**src/rtl/alu_ctrl_pkg.sv**
```systemverilog
// Shared types and constants for the alu_ctrl sequencer and its register file.
package alu_ctrl_pkg;

  localparam int unsigned DW  = 16;
  localparam int unsigned OPW = 2;

  localparam logic [OPW-1:0] OP_ADD = 2'b00;
  localparam logic [OPW-1:0] OP_SUB = 2'b01;
  localparam logic [OPW-1:0] OP_AND = 2'b10;
  localparam logic [OPW-1:0] OP_NOT = 2'b11;

  typedef enum logic [2:0] {
    ST_IDLE  = 3'd0,
    ST_LOADA = 3'd1,
    ST_LOADB = 3'd2,
    ST_EXEC  = 3'd3,
    ST_WRITE = 3'd4
  } state_e;

  // Two's-complement overflow of s = a op b; only add/sub can overflow.
  function automatic logic signed_ovf(input logic [OPW-1:0] op, input logic [DW-1:0] a,
                                      input logic [DW-1:0] b, input logic [DW-1:0] s);
    logic v;
    v = 1'b0;
    case (op)
      OP_ADD:  v = (a[DW-1] == b[DW-1]) && (s[DW-1] != a[DW-1]);
      OP_SUB:  v = (a[DW-1] != b[DW-1]) && (s[DW-1] != a[DW-1]);
      default: v = 1'b0;
    endcase
    return v;
  endfunction

endpackage

```
**src/rtl/alu_ctrl_regfile.sv**
```systemverilog
// NREGS x 16 register file: one synchronous write port, one combinational read port.
module alu_regfile
  import alu_ctrl_pkg::*;
#(
  parameter  int unsigned NREGS = 8,
  localparam int unsigned AW    = $clog2(NREGS)
) (
  input  logic          i_clk,
  input  logic          i_rst_n,
  input  logic          i_we,
  input  logic [AW-1:0] i_waddr,
  input  logic [DW-1:0] i_wdata,
  input  logic [AW-1:0] i_raddr,
  output logic [DW-1:0] o_rdata
);

  logic [DW-1:0] r_mem [NREGS];

  always_ff @(posedge i_clk) begin
    if (!i_rst_n) begin
      for (int i = 0; i < int'(NREGS); i++) r_mem[i] <= '0;
    end else if (i_we) begin
      r_mem[i_waddr] <= i_wdata;
    end
  end

  assign o_rdata = r_mem[i_raddr];

endmodule

```
**src/rtl/alu_ctrl.sv**
```systemverilog
// Sequences register-file operands through an external 16-bit ALU and writes the result back.
// Optional ALU_CTRL_STATUS_EN adds registered n_flag / v_flag outputs.
module alu_ctrl
  import alu_ctrl_pkg::*;
#(
  parameter  int unsigned NREGS = 8,
  localparam int unsigned AW    = $clog2(NREGS)
) (
  input  logic           clk,
  input  logic           rst_n,
  input  logic           cmd_valid,
  output logic           cmd_ready,
  input  logic [OPW-1:0] cmd_op,
  input  logic [AW-1:0]  cmd_rd,
  input  logic [AW-1:0]  cmd_rn,
  input  logic [AW-1:0]  cmd_rm,
  input  logic           wr_en,
  input  logic [AW-1:0]  wr_addr,
  input  logic [DW-1:0]  wr_data,
  output logic [DW-1:0]  alu_a,
  output logic [DW-1:0]  alu_b,
  output logic [OPW-1:0] alu_op,
  input  logic [DW-1:0]  alu_out,
  input  logic           alu_z,
  output logic           done,
  output logic [DW-1:0]  result,
  output logic           z_flag
`ifdef ALU_CTRL_STATUS_EN
  ,
  output logic           n_flag,
  output logic           v_flag
`endif
);

  state_e         r_state, w_state_nxt;
  logic           w_accept, w_ld_a, w_ld_b, w_exec, w_write, w_ext_wr;
  logic [AW-1:0]  w_rd_addr;
  logic [DW-1:0]  w_rd_data;
  logic           w_we;
  logic [AW-1:0]  w_wr_addr;
  logic [DW-1:0]  w_wr_data;

  logic [OPW-1:0] r_op;
  logic [AW-1:0]  r_rd, r_rn, r_rm;
  logic [DW-1:0]  r_a, r_b, r_c;
  logic           r_z, r_done, r_cmd_ready;

  always_ff @(posedge clk) begin
    if (!rst_n) r_state <= ST_IDLE;
    else        r_state <= w_state_nxt;
  end

  always_comb begin
    w_state_nxt = r_state;
    w_accept    = 1'b0;
    w_ld_a      = 1'b0;
    w_ld_b      = 1'b0;
    w_exec      = 1'b0;
    w_write     = 1'b0;
    w_ext_wr    = 1'b0;
    w_rd_addr   = r_rn;
    case (r_state)
      ST_IDLE: begin
        w_ext_wr = wr_en;
        if (cmd_valid) begin
          w_accept    = 1'b1;
          w_state_nxt = ST_LOADA;
        end
      end
      ST_LOADA: begin
        w_ld_a      = 1'b1;
        w_rd_addr   = r_rn;
        w_state_nxt = ST_LOADB;
      end
      ST_LOADB: begin
        w_ld_b      = 1'b1;
        w_rd_addr   = r_rm;
        w_state_nxt = ST_EXEC;
      end
      ST_EXEC: begin
        w_exec      = 1'b1;
        w_state_nxt = ST_WRITE;
      end
      ST_WRITE: begin
        w_write     = 1'b1;
        w_state_nxt = ST_IDLE;
      end
      default: w_state_nxt = ST_IDLE;
    endcase
  end

  // Writeback and external loads share the single write port; they never overlap.
  assign w_we      = w_ext_wr | w_write;
  assign w_wr_addr = w_write ? r_rd : wr_addr;
  assign w_wr_data = w_write ? r_c  : wr_data;

  alu_regfile #(.NREGS(NREGS)) u_regfile (
    .i_clk   (clk),
    .i_rst_n (rst_n),
    .i_we    (w_we),
    .i_waddr (w_wr_addr),
    .i_wdata (w_wr_data),
    .i_raddr (w_rd_addr),
    .o_rdata (w_rd_data)
  );

  // C doubles as the result register so result is valid alongside the done pulse.
  always_ff @(posedge clk) begin
    if (!rst_n) begin
      r_op        <= '0;
      r_rd        <= '0;
      r_rn        <= '0;
      r_rm        <= '0;
      r_a         <= '0;
      r_b         <= '0;
      r_c         <= '0;
      r_z         <= 1'b0;
      r_done      <= 1'b0;
      r_cmd_ready <= 1'b1;
    end else begin
      r_cmd_ready <= (w_state_nxt == ST_IDLE);
      r_done      <= (w_state_nxt == ST_WRITE);
      if (w_accept) begin
        r_op <= cmd_op;
        r_rd <= cmd_rd;
        r_rn <= cmd_rn;
        r_rm <= cmd_rm;
      end
      if (w_ld_a) r_a <= w_rd_data;
      if (w_ld_b) r_b <= w_rd_data;
      if (w_exec) begin
        r_c <= alu_out;
        r_z <= alu_z;
      end
    end
  end

  assign cmd_ready = r_cmd_ready;
  assign alu_a     = r_a;
  assign alu_b     = r_b;
  assign alu_op    = r_op;
  assign done      = r_done;
  assign result    = r_c;
  assign z_flag    = r_z;

`ifdef ALU_CTRL_STATUS_EN
  logic r_n, r_v;

  always_ff @(posedge clk) begin
    if (!rst_n) begin
      r_n <= 1'b0;
      r_v <= 1'b0;
    end else if (w_exec) begin
      r_n <= alu_out[DW-1];
      r_v <= signed_ovf(r_op, r_a, r_b, alu_out);
    end
  end

  assign n_flag = r_n;
  assign v_flag = r_v;
`endif

endmodule

```
**config.mk**
```make
export PLATFORM = ihp-sg13g2
export DESIGN_NAME = alu_ctrl
export DESIGN_NICKNAME = d
export VERILOG_FILES = /design/src/rtl/alu_ctrl_pkg.sv /design/src/rtl/alu_ctrl_regfile.sv /design/src/rtl/alu_ctrl.sv
export SDC_FILE = /design/constraint.sdc
export NUM_CORES = 1
export LEC_CHECK = 0
export ABC_AREA = 1
export BUFFER_PORTS_ARGS = -buffer_cell sg13g2_buf_2
export CAP_MARGIN = 5
export CORE_MARGIN = 20
export CORE_UTILIZATION = 50
export CTS_BUF_LIST = sg13g2_buf_16
export CTS_CLUSTER_DIAMETER = 50
export DETAILED_ROUTE_END_ITERATION = 8
export MAX_ROUTING_LAYER = Metal4
export PLACE_DENSITY = 0.77
export SYNTH_ARGS = -nofsm -noshare
export SYNTH_HDL_FRONTEND = slang
export SYNTH_SLANG_ARGS = --single-unit
```
**constraint.sdc**
```tcl
create_clock -name clk -period 1.35 [get_ports clk]
set_input_delay 0.0675 -clock clk [delete_from_list [all_inputs] [get_ports clk]]
set_output_delay 0.0675 -clock clk [all_outputs]
set_load 0.005 [all_outputs]
```
-- Word level (Yosys, flattened, before mapping)
Memory sizes are Yosys's and may differ from the RTL's.
Index checks and enable logic that the tools add are counted.
Widths: inputs -> output; s select.
- register bits: 65
- bits in writable memories: 128
- input port bits: 51
- output and inout bits: 53
- word-level logic and storage cells: 40
- memories kept: 1
- memory list (name ; words ; bits a word ; read ports ; clocked after memory_dff ; write ports ; line ; text):
    u_regfile.r_mem ; 8 ; 16 ; 1 ; 0 ; 8 ; alu_ctrl_regfile.sv:17 ; logic [DW-1:0] r_mem [NREGS];
- equal/unequal tests: 5
- muxes and demuxes: 19
- bitwise gates (word level): 1
- reduce and logical (&&, ||, !) cells: 3
- operators with widths (kind ; number):
    $mux 16 ; 2
    $reduce_or 16->1 ; 1
    $mux 1 ; 12
    $mux 3 ; 4
    $pmux 3 s4 ; 1
    $eq 3x2->1 const B ; 2
    $eq 3x3->1 const B ; 2
    $logic_not 3->1 ; 2
    $eq 3x1->1 const B ; 1
    $or 1x1->1 ; 1

-- Longest topological paths before layout
Gate-level depths: netlist of run 1.
- depth after elaboration: 8
- gate-level depth with buffers: 12
- gate-level depth less buffers: 10

-- Hierarchy
From an unflattened synthesis of run 1, not the netlist that was laid out.
- cells, all modules: 1433
- area, all modules: 19762.4 um^2
- modules (own cells, without submodules) (module ; times used ; cells each ; area an instance (um^2) ; seq. area each (um^2)):
    alu_regfile ; 1 ; 988 ; 13575.3 ; 6270.6
    alu_ctrl ; 1 ; 445 ; 6187.1 ; 3135.3

-- Least setup slack after synthesis of run 1
Ideal clock, no wire load.
- kind: register -> register
- start point: register r_state[0]
- end point: memory u_regfile.r_mem[1][10]
- setup time: 0.122 ns
- arrival time: 1.073 ns
- required time: 1.228 ns
- slack: 0.156 ns
- stages on the path, launching flop included: 10
- path buffers: 2
- period minus slack after synthesis: 1.194 ns
- cell sequence: dfrbpq_1 inv_8 nand3_1 buf_4 a21o_1 nor2_2 nand2_2 nand2_2 buf_8 o21ai_1
- RTL lines (item ; line ; text):
    start: declaration ; alu_ctrl.sv:35 ; state_e r_state, w_state_nxt;
    start signal: assignment ; alu_ctrl.sv:50 ; else r_state <= w_state_nxt;
    end: declaration ; alu_ctrl_regfile.sv:17 ;

==> metrics.md, run 1 <==
| Metric | Value |
|---|---|
| Routed length on Metal4 | 3310 µm |
| Die Wd | 226 µm |
| RePlAce Congestion | 0.673 |
| Total Routing Usage GR | 15.5% |
| Max incr delay on CP | 210 ps |
| Crit end category | register |
| Routed vias | 9475 |
| Slew @ Worst Pin | 278 ps |
| Pre-antenna DRT Iters | 5 |
| Final Cell Area | 0.0248 mm² |
| ANT cells | 0 |
| Synthesis Warnings | 1 |
| Fillers | 1334 |
| PortBufs | 103 |
| Critical path's slowest cell | dfrbpq_2 |
| Final Power | 17800 µW |
| Largest net degree at the start of global routing | 17 |
| Placement Cell Area | 0.0209 mm² |
| Area of the multi-input gates | 0.00643 mm² |
| CTS Sinks | 192 |
| Worst-path cell chain | inv_8 > nand3_1 > buf_8 > nor2_2 > a21oi_2 > nor2b_2 > buf_8 > nand2_2 > nand2_2 > buf_8 > o21ai_1 |
| Biggest area consumer among synthesized cells | dfrbpq_1 |
| First-pass GRT wire length | 65800 µm |
| Crit path max fanout | 8 |
| Final TNS setup | -711 ps |
| Worst-Skew Late Latency | 290 ps |
| Most frequent CP cell | buf_8 |
| Hold WC Path Type | in2reg |
| H-tree depth | 5 |
| Sequential fraction of the synthesis area | 54.3% |
| Worst Skew | 5.70 ps |
| Vias in the first global route | 9151 |
| Final Max Slew Viols | 0 |
| Leakage | 0.807 µW |
| Routed Antenna Nets | 0 |
| WS Path Type | reg2reg |
| Syn_area_per_cell | 15.1 µm² |
| Final hold slack | 30.2 ps |
| Area Growth Syn to Fin | 43.1% |
| Most common cell after layout, fill and taps aside | o21ai_1 |
| Fmax | 0.716 GHz |
| WL per Instance | 28.1 µm |
| Die area | 0.0511 mm² |
| Top cell type's share of synthesized area | 54.3% |
| Remaining global-route overflow | 0 |
| MaxCap Viol Count | 0 |
| # Taps | 0 |
| RSZ-0062 raised after global routing | true |
| CTS tree | built |
| Critical path buffers and inverters | 4 |
| CTS Buffer Depth | 3 |
| Die height | 226 µm |
| Final wirelength | 45300 µm |
| Final Hold Vio Count | 0 |
| Outcome | finished, violations left |
| Slew headroom | 88.9% |
| Final WS setup | -46.3 ps |
| Synth Register Bits | 192 |
| Worst setup SP type | register |
| Reg2Reg Setup Slack | -50 ps |
| Clock Pin Slew Worst Setup and Hold Paths | 20 ps |
| # placed instances | 1518 |
| Fin crit period | 1400 ps |
| I/O pin count | 104 |
| FP Rows | 48 |
| Max-fanout violation count | 1 |
| Post-synthesis cell type count | 22 |
| Synth area leaders | dfrbpq_1 (54%), nand2_1 (11%), o21ai_1 (11%), nand3_1 (6.9%), inv_1 (5.1%) |
| Clock buffer count from CTS | 49 |
| Syn Inst Count | 1151 |
| Failing checks | max-fanout violations, negative setup slack |
| Most frequent cells in the layout | o21ai_1 (206), tiehi (192), dfrbpq_1 (189) |
| Fin cells | 1612 |
| Metal3 WL | 17100 µm |
| Mapped Area | 0.0173 mm² |
| Nets | 1665 |
| Core outline area | 0.0337 mm² |
| Fraction of layout cells with a size suffix above 1 | 27.5% |
| Drt drc | 0 |
| Post-DP HPWL | 30600 µm |
| Antenna violations before repair | 0 |
| Area occupied by registers | 0.00941 mm² |
| Worst vdd ir | 16800 µV |
| Metal2 WL | 24900 µm |
| Final setup fails | 46 |
| PwrDens | 719 mW/mm² |
| Arrival time at the worst endpoint | 1530 ps |
| Number of vias per cell | 5.88 |
| CP top delay family | simple AND/OR/NAND/NOR gates |
| CTS Root Buffer Type | buf_16 |
| Initial DRC count | 605 |
| Final worst path period share | 103% |
| Starting Density | 51.4% |
| WP data required | 1480 ps |
[worst reg2reg max path, delay by kind of cell, from the launching register on]
kind | cells | stage delay (ps)
compound gates | 2 | 180
buf+inv | 4 | 370
flops | 1 | 210
simple gates | 5 | 470
[registers in the layout (all words and copies together), names as in the netlist]
signal and flops:
r_rn 3, r_state 2, done 1, r_rm 3, result 16, alu_b 16
alu_a 16, alu_op 2, r_rd 3, u_regfile.r_mem 128, z_flag 1, cmd_ready 1
[where the power goes]
group / internal, µW / switching, µW
Sequential: 8060 / 87.9
Combinational: 988 / 1350
Clock: 5260 / 2090
[final timing paths]
path / start / endpoint / cells after the start
hold reg to reg: alu_op[0]$_SDFFE_PN0P_ / alu_op[0]$_SDFFE_PN0P_ / 2
hold / removal: alu_out[14] / result[14]$_SDFFE_PN0P_ / 3
setup reg to reg: r_state[0]$_SDFF_PN0_ / u_regfile.r_mem[6][15]$_SDFFCE_PN0P_ / 11
setup / recovery: r_state[0]$_SDFF_PN0_ / u_regfile.r_mem[6][15]$_SDFFCE_PN0P_ / 11
[routing by layer]
| layer | global-route usage (%) | vias up | part of all wire, % |
|---|---|---|---|
| Metal1 | - | 4583 | - |
| Metal2 | 30.5 | 4372 | 55 |
| Metal3 | 15.5 | 520 | 38 |
| Metal4 | 0.386 | 0 | 7.3 |
| Metal5 | - | - | 0 |
[logic make-up (layout without fill, tap and decap cells)]
logic type	Yosys count	count (layout)	synth area share (%)
buffers and inverters	257	527	11.4
AO/OA/AOI/OAI	272	272	14.4
flip-flops	192	192	54.3
other	1	192	0.0419
AND/OR/NAND/NOR	429	429	19.9
[final cells by class]
type	instances	share of cell area (%)
timing repair buffer	306	17.5
sequential	192	38.0
tie	192	5.62
multi-input combinational	701	25.9
clock buffer	49	8.96
inverter	172	4.07
[through the flow]
stage               util [%]  worst slack (ps)
floorplan                  -               156
global placement        61.9             -55.0
detailed placement      61.9              -121
CTS                     70.5             -3.66
global route            73.6              -130
finish                  73.6             -46.3
[cells in the mapped netlist, drive strengths merged]
| library cell | n |
|---|---|
| nand4 | 1 |
| nor3 | 1 |
| a21oi | 65 |
| nor2b | 1 |
| a21o | 1 |
| nand3 | 132 |
| nor2 | 11 |
| dfrbpq | 192 |
| nand2 | 283 |
| buf | 85 |
| o21ai | 206 |
| inv | 172 |
| tiehi | 1 |
[repair_timing]
item                                    4_1_cts  5_1_grt
hold buffers                                 26        1
pin swaps                                    18       65
endpoints found under the hold margin        26        1
resized for setup                            34      160
endpoints found under the setup margin      156      160
setup buffers                                11       13
(Power assumes the default switching activity.)
==> run 2: changes to the inputs <==
- CORE_MARGIN: 20 -> default
- PLACE_DENSITY: 0.77 -> 0.8
- clock period: 1.35 -> 1.15 ns (I/O delays scaled with it)
==> metrics.md, run 2 (synthesis results as in run 1) <==
| Metric | Value |
|---|---|
| Area Growth Syn to Fin | 52.8% |
| FP Rows | 48 |
| Critical path buffers and inverters | 6 |
| Worst-path cell chain | buf_8 > nor2_2 > nand3_1 > buf_1 > nand2_2 > buf_8 > buf_16 > buf_16 > buf_16 > nand2_2 > nand3_1 > nand3_1 > nand2_2 > a21oi_2 |
| Hold WC Path Type | in2reg |
| Worst vdd ir | 26900 µV |
| Core outline area | 0.0337 mm² |
| Hold depth | 4 |
| Crit end category | register |
| Die area | 0.0489 mm² |
| CTS Root Buffer Type | buf_16 |
| Most common cell after layout, fill and taps aside | o21ai_1 |
| Pre-antenna DRT Iters | 5 |
| Worst setup SP type | register |
| Fin cells | 1684 |
| # Taps | 0 |
| RePlAce Congestion | 0.712 |
| ANT cells | 0 |
| Leakage | 0.779 µW |
| Final setup fails | 172 |
| Antenna violations before repair | 0 |
| Routed vias | 11.4k |
| PwrDens | 838 mW/mm² |
| Remaining global-route overflow | 0 |
| Die Wd | 221 µm |
| Die height | 221 µm |
| Final Hold Vio Count | 0 |
| Vias in the first global route | 9994 |
| WP data required | 1320 ps |
| Clock buffer count from CTS | 49 |
| MaxCap Viol Count | 0 |
| First-pass GRT wire length | 75200 µm |
| Final wirelength | 62600 µm |
| Critical path's slowest cell | dfrbpq_2 |
| PortBufs | 103 |
| Final Max Slew Viols | 0 |
| Crit path max fanout | 7 |
| CTS Sinks | 192 |
| CP Depth | 14 |
| Final worst path period share | 148% |
| Slew headroom | 91.0% |
| Max reg flops | 128 |
| Metal2 WL | 30500 µm |
| Routed Antenna Nets | 0 |
| Worst R2R Path Depth | 14 |
| Starting Density | 51.4% |
| # placed instances | 1534 |
| Max-fanout violation count | 1 |
| WL per Instance | 37.2 µm |
| Slew @ Worst Pin | 226 ps |
| CP top delay family | simple AND/OR/NAND/NOR gates |
| Most frequent cells in the layout | o21ai_1 (206), tiehi (192), dfrbpq_1 (189) |
| Fmax | 0.587 GHz |
| WS Path Type | reg2reg |
| Max incr delay on CP | 210 ps |
| Final WS setup | -554 ps |
| Routed length on Metal4 | 11800 µm |
| Worst Skew | 15.8 ps |
| CTS tree | built |
| H-tree depth | 5 |
| Nets | 1735 |
| Largest register by flop count | u_regfile.r_mem |
| Worst-Skew Late Latency | 300 ps |
| Failing checks | max-fanout violations, negative setup slack |
| Arrival time at the worst endpoint | 1870 ps |
| Metal3 WL | 20300 µm |
| Largest net degree at the start of global routing | 17 |
| Initial DRC count | 1312 |
| RR Endpoint | alu_a[3]$_SDFFE_PN0P_ |
| Outcome | finished, violations left |
| CTS Buffer Depth | 3 |
| Hold wc startpoint | cmd_valid |
| Fraction of layout cells with a size suffix above 1 | 31.4% |
| I/O pin count | 104 |
| Number of vias per cell | 6.76 |
| Worst R2R Start | done$_SDFF_PN0_ |
| Clock Pin Slew Worst Setup and Hold Paths | 20 ps |
| Fin crit period | 1700 ps |
| Top layer in use | Metal4 |
| Post-DP HPWL | 29300 µm |
| Pre-CTS setup slack | -418 ps |
| RSZ-0062 raised after global routing | true |
| Total Routing Usage GR | 18.7% |
| Hold Crit Endpoint | r_rm[0]$_SDFFE_PN0P_ |
| Reg2Reg Setup Slack | -550 ps |
| Drt drc | 0 |
==> run 2: cell count changes in the layout (fill, tap and decap cells not counted), moves of 11 or more <==
cell and change:
buf_2 +14, buf_16 +18, buf_8 +21, buf_1 +26
nand2_1 -37, buf_4 -11, nand2_2 +37
==> run 2: final cells by class <==
type                            count  area, µm²
Sequential cell                   192       9410
Inverter                          172       1000
Tie cell                          192       1390
Timing Repair Buffer              376       5830
Fill cell                        1040       7230
Clock inverter                      2       10.9
Clock buffer                       49       2220
Multi-Input combinational cell    701       6600
==> run 2: worst max path at each step <==
stage                                from  slack (ps)                              endpoint
floorplan           r_state[0]$_SDFF_PN0_          -8  u_regfile.r_mem[1][10]$_SDFFCE_PN0P_
global placement    r_state[1]$_SDFF_PN0_        -310                 alu_a[3]$_SDFFE_PN0P_
detailed placement  r_state[0]$_SDFF_PN0_        -420                 alu_a[4]$_SDFFE_PN0P_
CTS                 r_state[1]$_SDFF_PN0_        -280                 alu_b[9]$_SDFFE_PN0P_
global route              done$_SDFF_PN0_        -600                 alu_b[9]$_SDFFE_PN0P_
finish                    done$_SDFF_PN0_        -550                 alu_a[3]$_SDFFE_PN0P_
==> run 2: where the power goes <==
group | switching, µW | internal [µW] | total (µW)
Combinational | 2040 | 1650 | 3690
Clock | 2740 | 6180 | 8920
Sequential | 123 | 9460 | 9590
==> run 2: worst reg2reg max path, stage delays in order (launching register included) <==
cell and delay [ps]:
dfrbpq_2 210, buf_8 90, nor2_2 100, nand3_1 210
buf_1 140, nand2_2 50, buf_8 100, buf_16 90
buf_16 70, buf_16 70, nand2_2 40, nand3_1 60
nand3_1 150, nand2_2 120, a21oi_2 80
==> run 2: timing repair <==
item | in CTS | in global routing
endpoints found under the setup margin | 161 | 182
endpoints found under the hold margin | 31 | 0
resized for setup | 167 | 170
pin swaps | 64 | 83
hold buffers | 29 | 0
setup buffers | 35 | 43
==> run 2: stage by stage <==
step | TNS (ps) | hold WS (ps) | power (µW) | cell area [µm²] | util (%)
after detailed placement | -42670 | 267 | 11900 | 21100 | 62.5
final | -69480 | 116 | 22200 | 26500 | 78.6
after CTS | -31970 | 119 | 21000 | 25000 | 74.1
after global routing | -77160 | 92.0 | 22600 | 26500 | 78.6
after global placement | -31380 | 265 | 11800 | 21100 | 62.5
after floorplan | -202 | 198 | 10800 | 18700 | -
==> run 2: per-layer routing <==
layer	up-vias	GRT usage, %
Metal1	4719	-
Metal2	5390	36.4
Metal3	1267	17.4
Metal4	0	2.74
Metal5	-	-
==> run 3: changes to the inputs <==
- CTS_BUF_LIST: sg13g2_buf_16 -> sg13g2_buf_4
- REMOVE_ABC_BUFFERS: default -> 1
==> metrics.md, run 3 (synthesis results as in run 1) <==
| Metric | Value |
|---|---|
| Nets | 1698 |
| Crit path max fanout | 8 |
| Placement Cell Area | 0.0212 mm² |
| Worst R2R Start | r_state[0]$_SDFF_PN0_ |
| Worst setup SP type | register |
| Pre-antenna DRT Iters | 5 |
| H-tree depth | 5 |
| Total Routing Usage GR | 15.5% |
| Leakage | 0.818 µW |
| Area Growth Syn to Fin | 40.4% |
| Die area | 0.0489 mm² |
| Area occupied by registers | 0.00941 mm² |
| Max incr delay on CP | 200 ps |
| Max-fanout violation count | 1 |
| Fillers | 1360 |
| CTS Root Buffer Type | buf_4 |
| I/O pin count | 104 |
| Remaining global-route overflow | 0 |
| Failing checks | max-fanout violations, negative setup slack |
| Final Power | 15700 µW |
| Outcome | finished, violations left |
| Net Sw Power | 3320 µW |
| Fraction of layout cells with a size suffix above 1 | 30.8% |
| Hold wc startpoint | wr_data[7] |
| PortBufs | 103 |
| Crit end category | register |
| CTS tree | built |
| First-pass GRT wire length | 62900 µm |
| P_int | 12400 µW |
| CTS Sinks | 192 |
| Max reg flops | 128 |
| Drt drc | 0 |
| Worst-path cell chain | buf_8 > inv_8 > nand3_1 > buf_8 > a21o_1 > nor2b_2 > buf_2 > nand2_2 > inv_4 > buf_16 > nand2_2 > o21ai_1 |
| WS Path Type | reg2reg |
| RSZ-0062 raised after global routing | true |
| Fin cells | 1645 |
| Slew @ Worst Pin | 279 ps |
| Worst vdd ir | 15000 µV |
| Starting Density | 51.4% |
| Final Hold Vio Count | 0 |
| Number of vias per cell | 5.69 |
| Comb power frac | 19.4% |
| Final TNS setup | -32390 ps |
| Antenna violations before repair | 0 |
| Clock Pin Slew Worst Setup and Hold Paths | 50 ps |
| Final Max Slew Viols | 0 |
| Vias in the first global route | 9115 |
| Final worst path period share | 124% |
| Hold WC Path Type | in2reg |
| Final core utilization | 72.2% |
| Fin crit period | 1430 ps |
| WL per Instance | 27.0 µm |
| # placed instances | 1540 |
| PwrDens | 647 mW/mm² |
| Slew headroom | 88.9% |
| Clock share of power | 20.1% |
| Worst Skew | 14.0 ps |
| Clock buffer count from CTS | 49 |
| Most common cell after layout, fill and taps aside | o21ai_1 |
| Post-DP HPWL | 29400 µm |
| WP data required | 1420 ps |
| CTS Buffer Depth | 3 |
| Critical path buffers and inverters | 6 |
| Core outline area | 0.0337 mm² |
| Critical path's slowest cell | dfrbpq_2 |
| Critical path startpoint | r_state[0]$_SDFF_PN0_ |
| Initial DRC count | 666 |
| Routed vias | 9362 |
| RePlAce Congestion | 0.670 |
| # Taps | 0 |
| CP top delay family | buffers and inverters |
| Flop pwr share | 60.4% |
| Worst-Skew Late Latency | 410 ps |
| Final wirelength | 44400 µm |
| Routed Antenna Nets | 0 |
| Final WS setup | -280 ps |
| ANT cells | 0 |
| Arrival time at the worst endpoint | 1700 ps |
| Area of the multi-input gates | 0.00660 mm² |
| FP Rows | 48 |
| Most frequent cells in the layout | o21ai_1 (206), tiehi (192), dfrbpq_1 (189) |
| Sw frac | 21.1% |
| Largest net degree at the start of global routing | 17 |
| Die Wd | 221 µm |
| Die height | 221 µm |
| Fmax | 0.699 GHz |
| Final Cell Area | 0.0243 mm² |
| MaxCap Viol Count | 0 |
| Largest register by flop count | u_regfile.r_mem |
| Final setup fails | 161 |
==> run 3: final timing paths <==
path,to,slack [ps],cells after the start
worst max-delay path,u_regfile.r_mem[6][15]$_SDFFCE_PN0P_,-280,12
worst min-delay path,u_regfile.r_mem[4][7]$_SDFFCE_PN0P_,20,6
worst max register to register,u_regfile.r_mem[6][15]$_SDFFCE_PN0P_,-280,12
worst min register to register,r_rn[2]$_SDFFE_PN0P_,300,2
==> run 3: worst register-to-register path: stages, from the launching register on <==
cell and delay [ps]:
dfrbpq_2 200, buf_8 80, inv_8 20, nand3_1 110, buf_8 120, a21o_1 140
nor2b_2 110, buf_2 110, nand2_2 80, inv_4 90, buf_16 100, nand2_2 60
o21ai_1 60
==> run 3: layer usage <==
layer   wire (µm)  track usage [%]  part of all wire [%]  up-vias
Metal1          -                -                     -     4631
Metal2      22600             27.1                    51     4218
Metal3      18100             17.8                    41      513
Metal4       3730            0.871                   8.4        0
Metal5          0                -                     0        -
==> run 3: final cells by class <==
| type | instances | area share [%] |
|---|---|---|
| tie | 192 | 5.73 |
| inverter | 172 | 4.18 |
| multi-input combinational | 701 | 27.1 |
| sequential | 192 | 38.7 |
| clock buffer | 49 | 2.92 |
| timing repair buffer | 339 | 21.4 |
==> run 3: power by group through the flow <==
stage,logic (µW),clock network [µW],registers (µW)
global route,3270,3430,9510
global placement,2170,0,9600
detailed placement,2220,0,9610
finish,3060,3170,9500
floorplan,1060,0,9600
CTS,2700,3150,9500
==> run 3: through the flow <==
step                      worst slack (ps)  hold WS, ps
after floorplan                      -2080          126
after global placement                -212          262
after detailed placement              -254          267
after CTS                             -227        0.638
after global routing                  -391        0.787
final                                 -280         20.6
==> run 3: timing repair <==
item | 4_1_cts | 5_1_grt
pin swaps | 54 | 61
setup buffers | 17 | 11
resized for setup | 110 | 172
hold buffers | 30 | 1
endpoints found under the setup margin | 160 | 180
endpoints found under the hold margin | 30 | 1
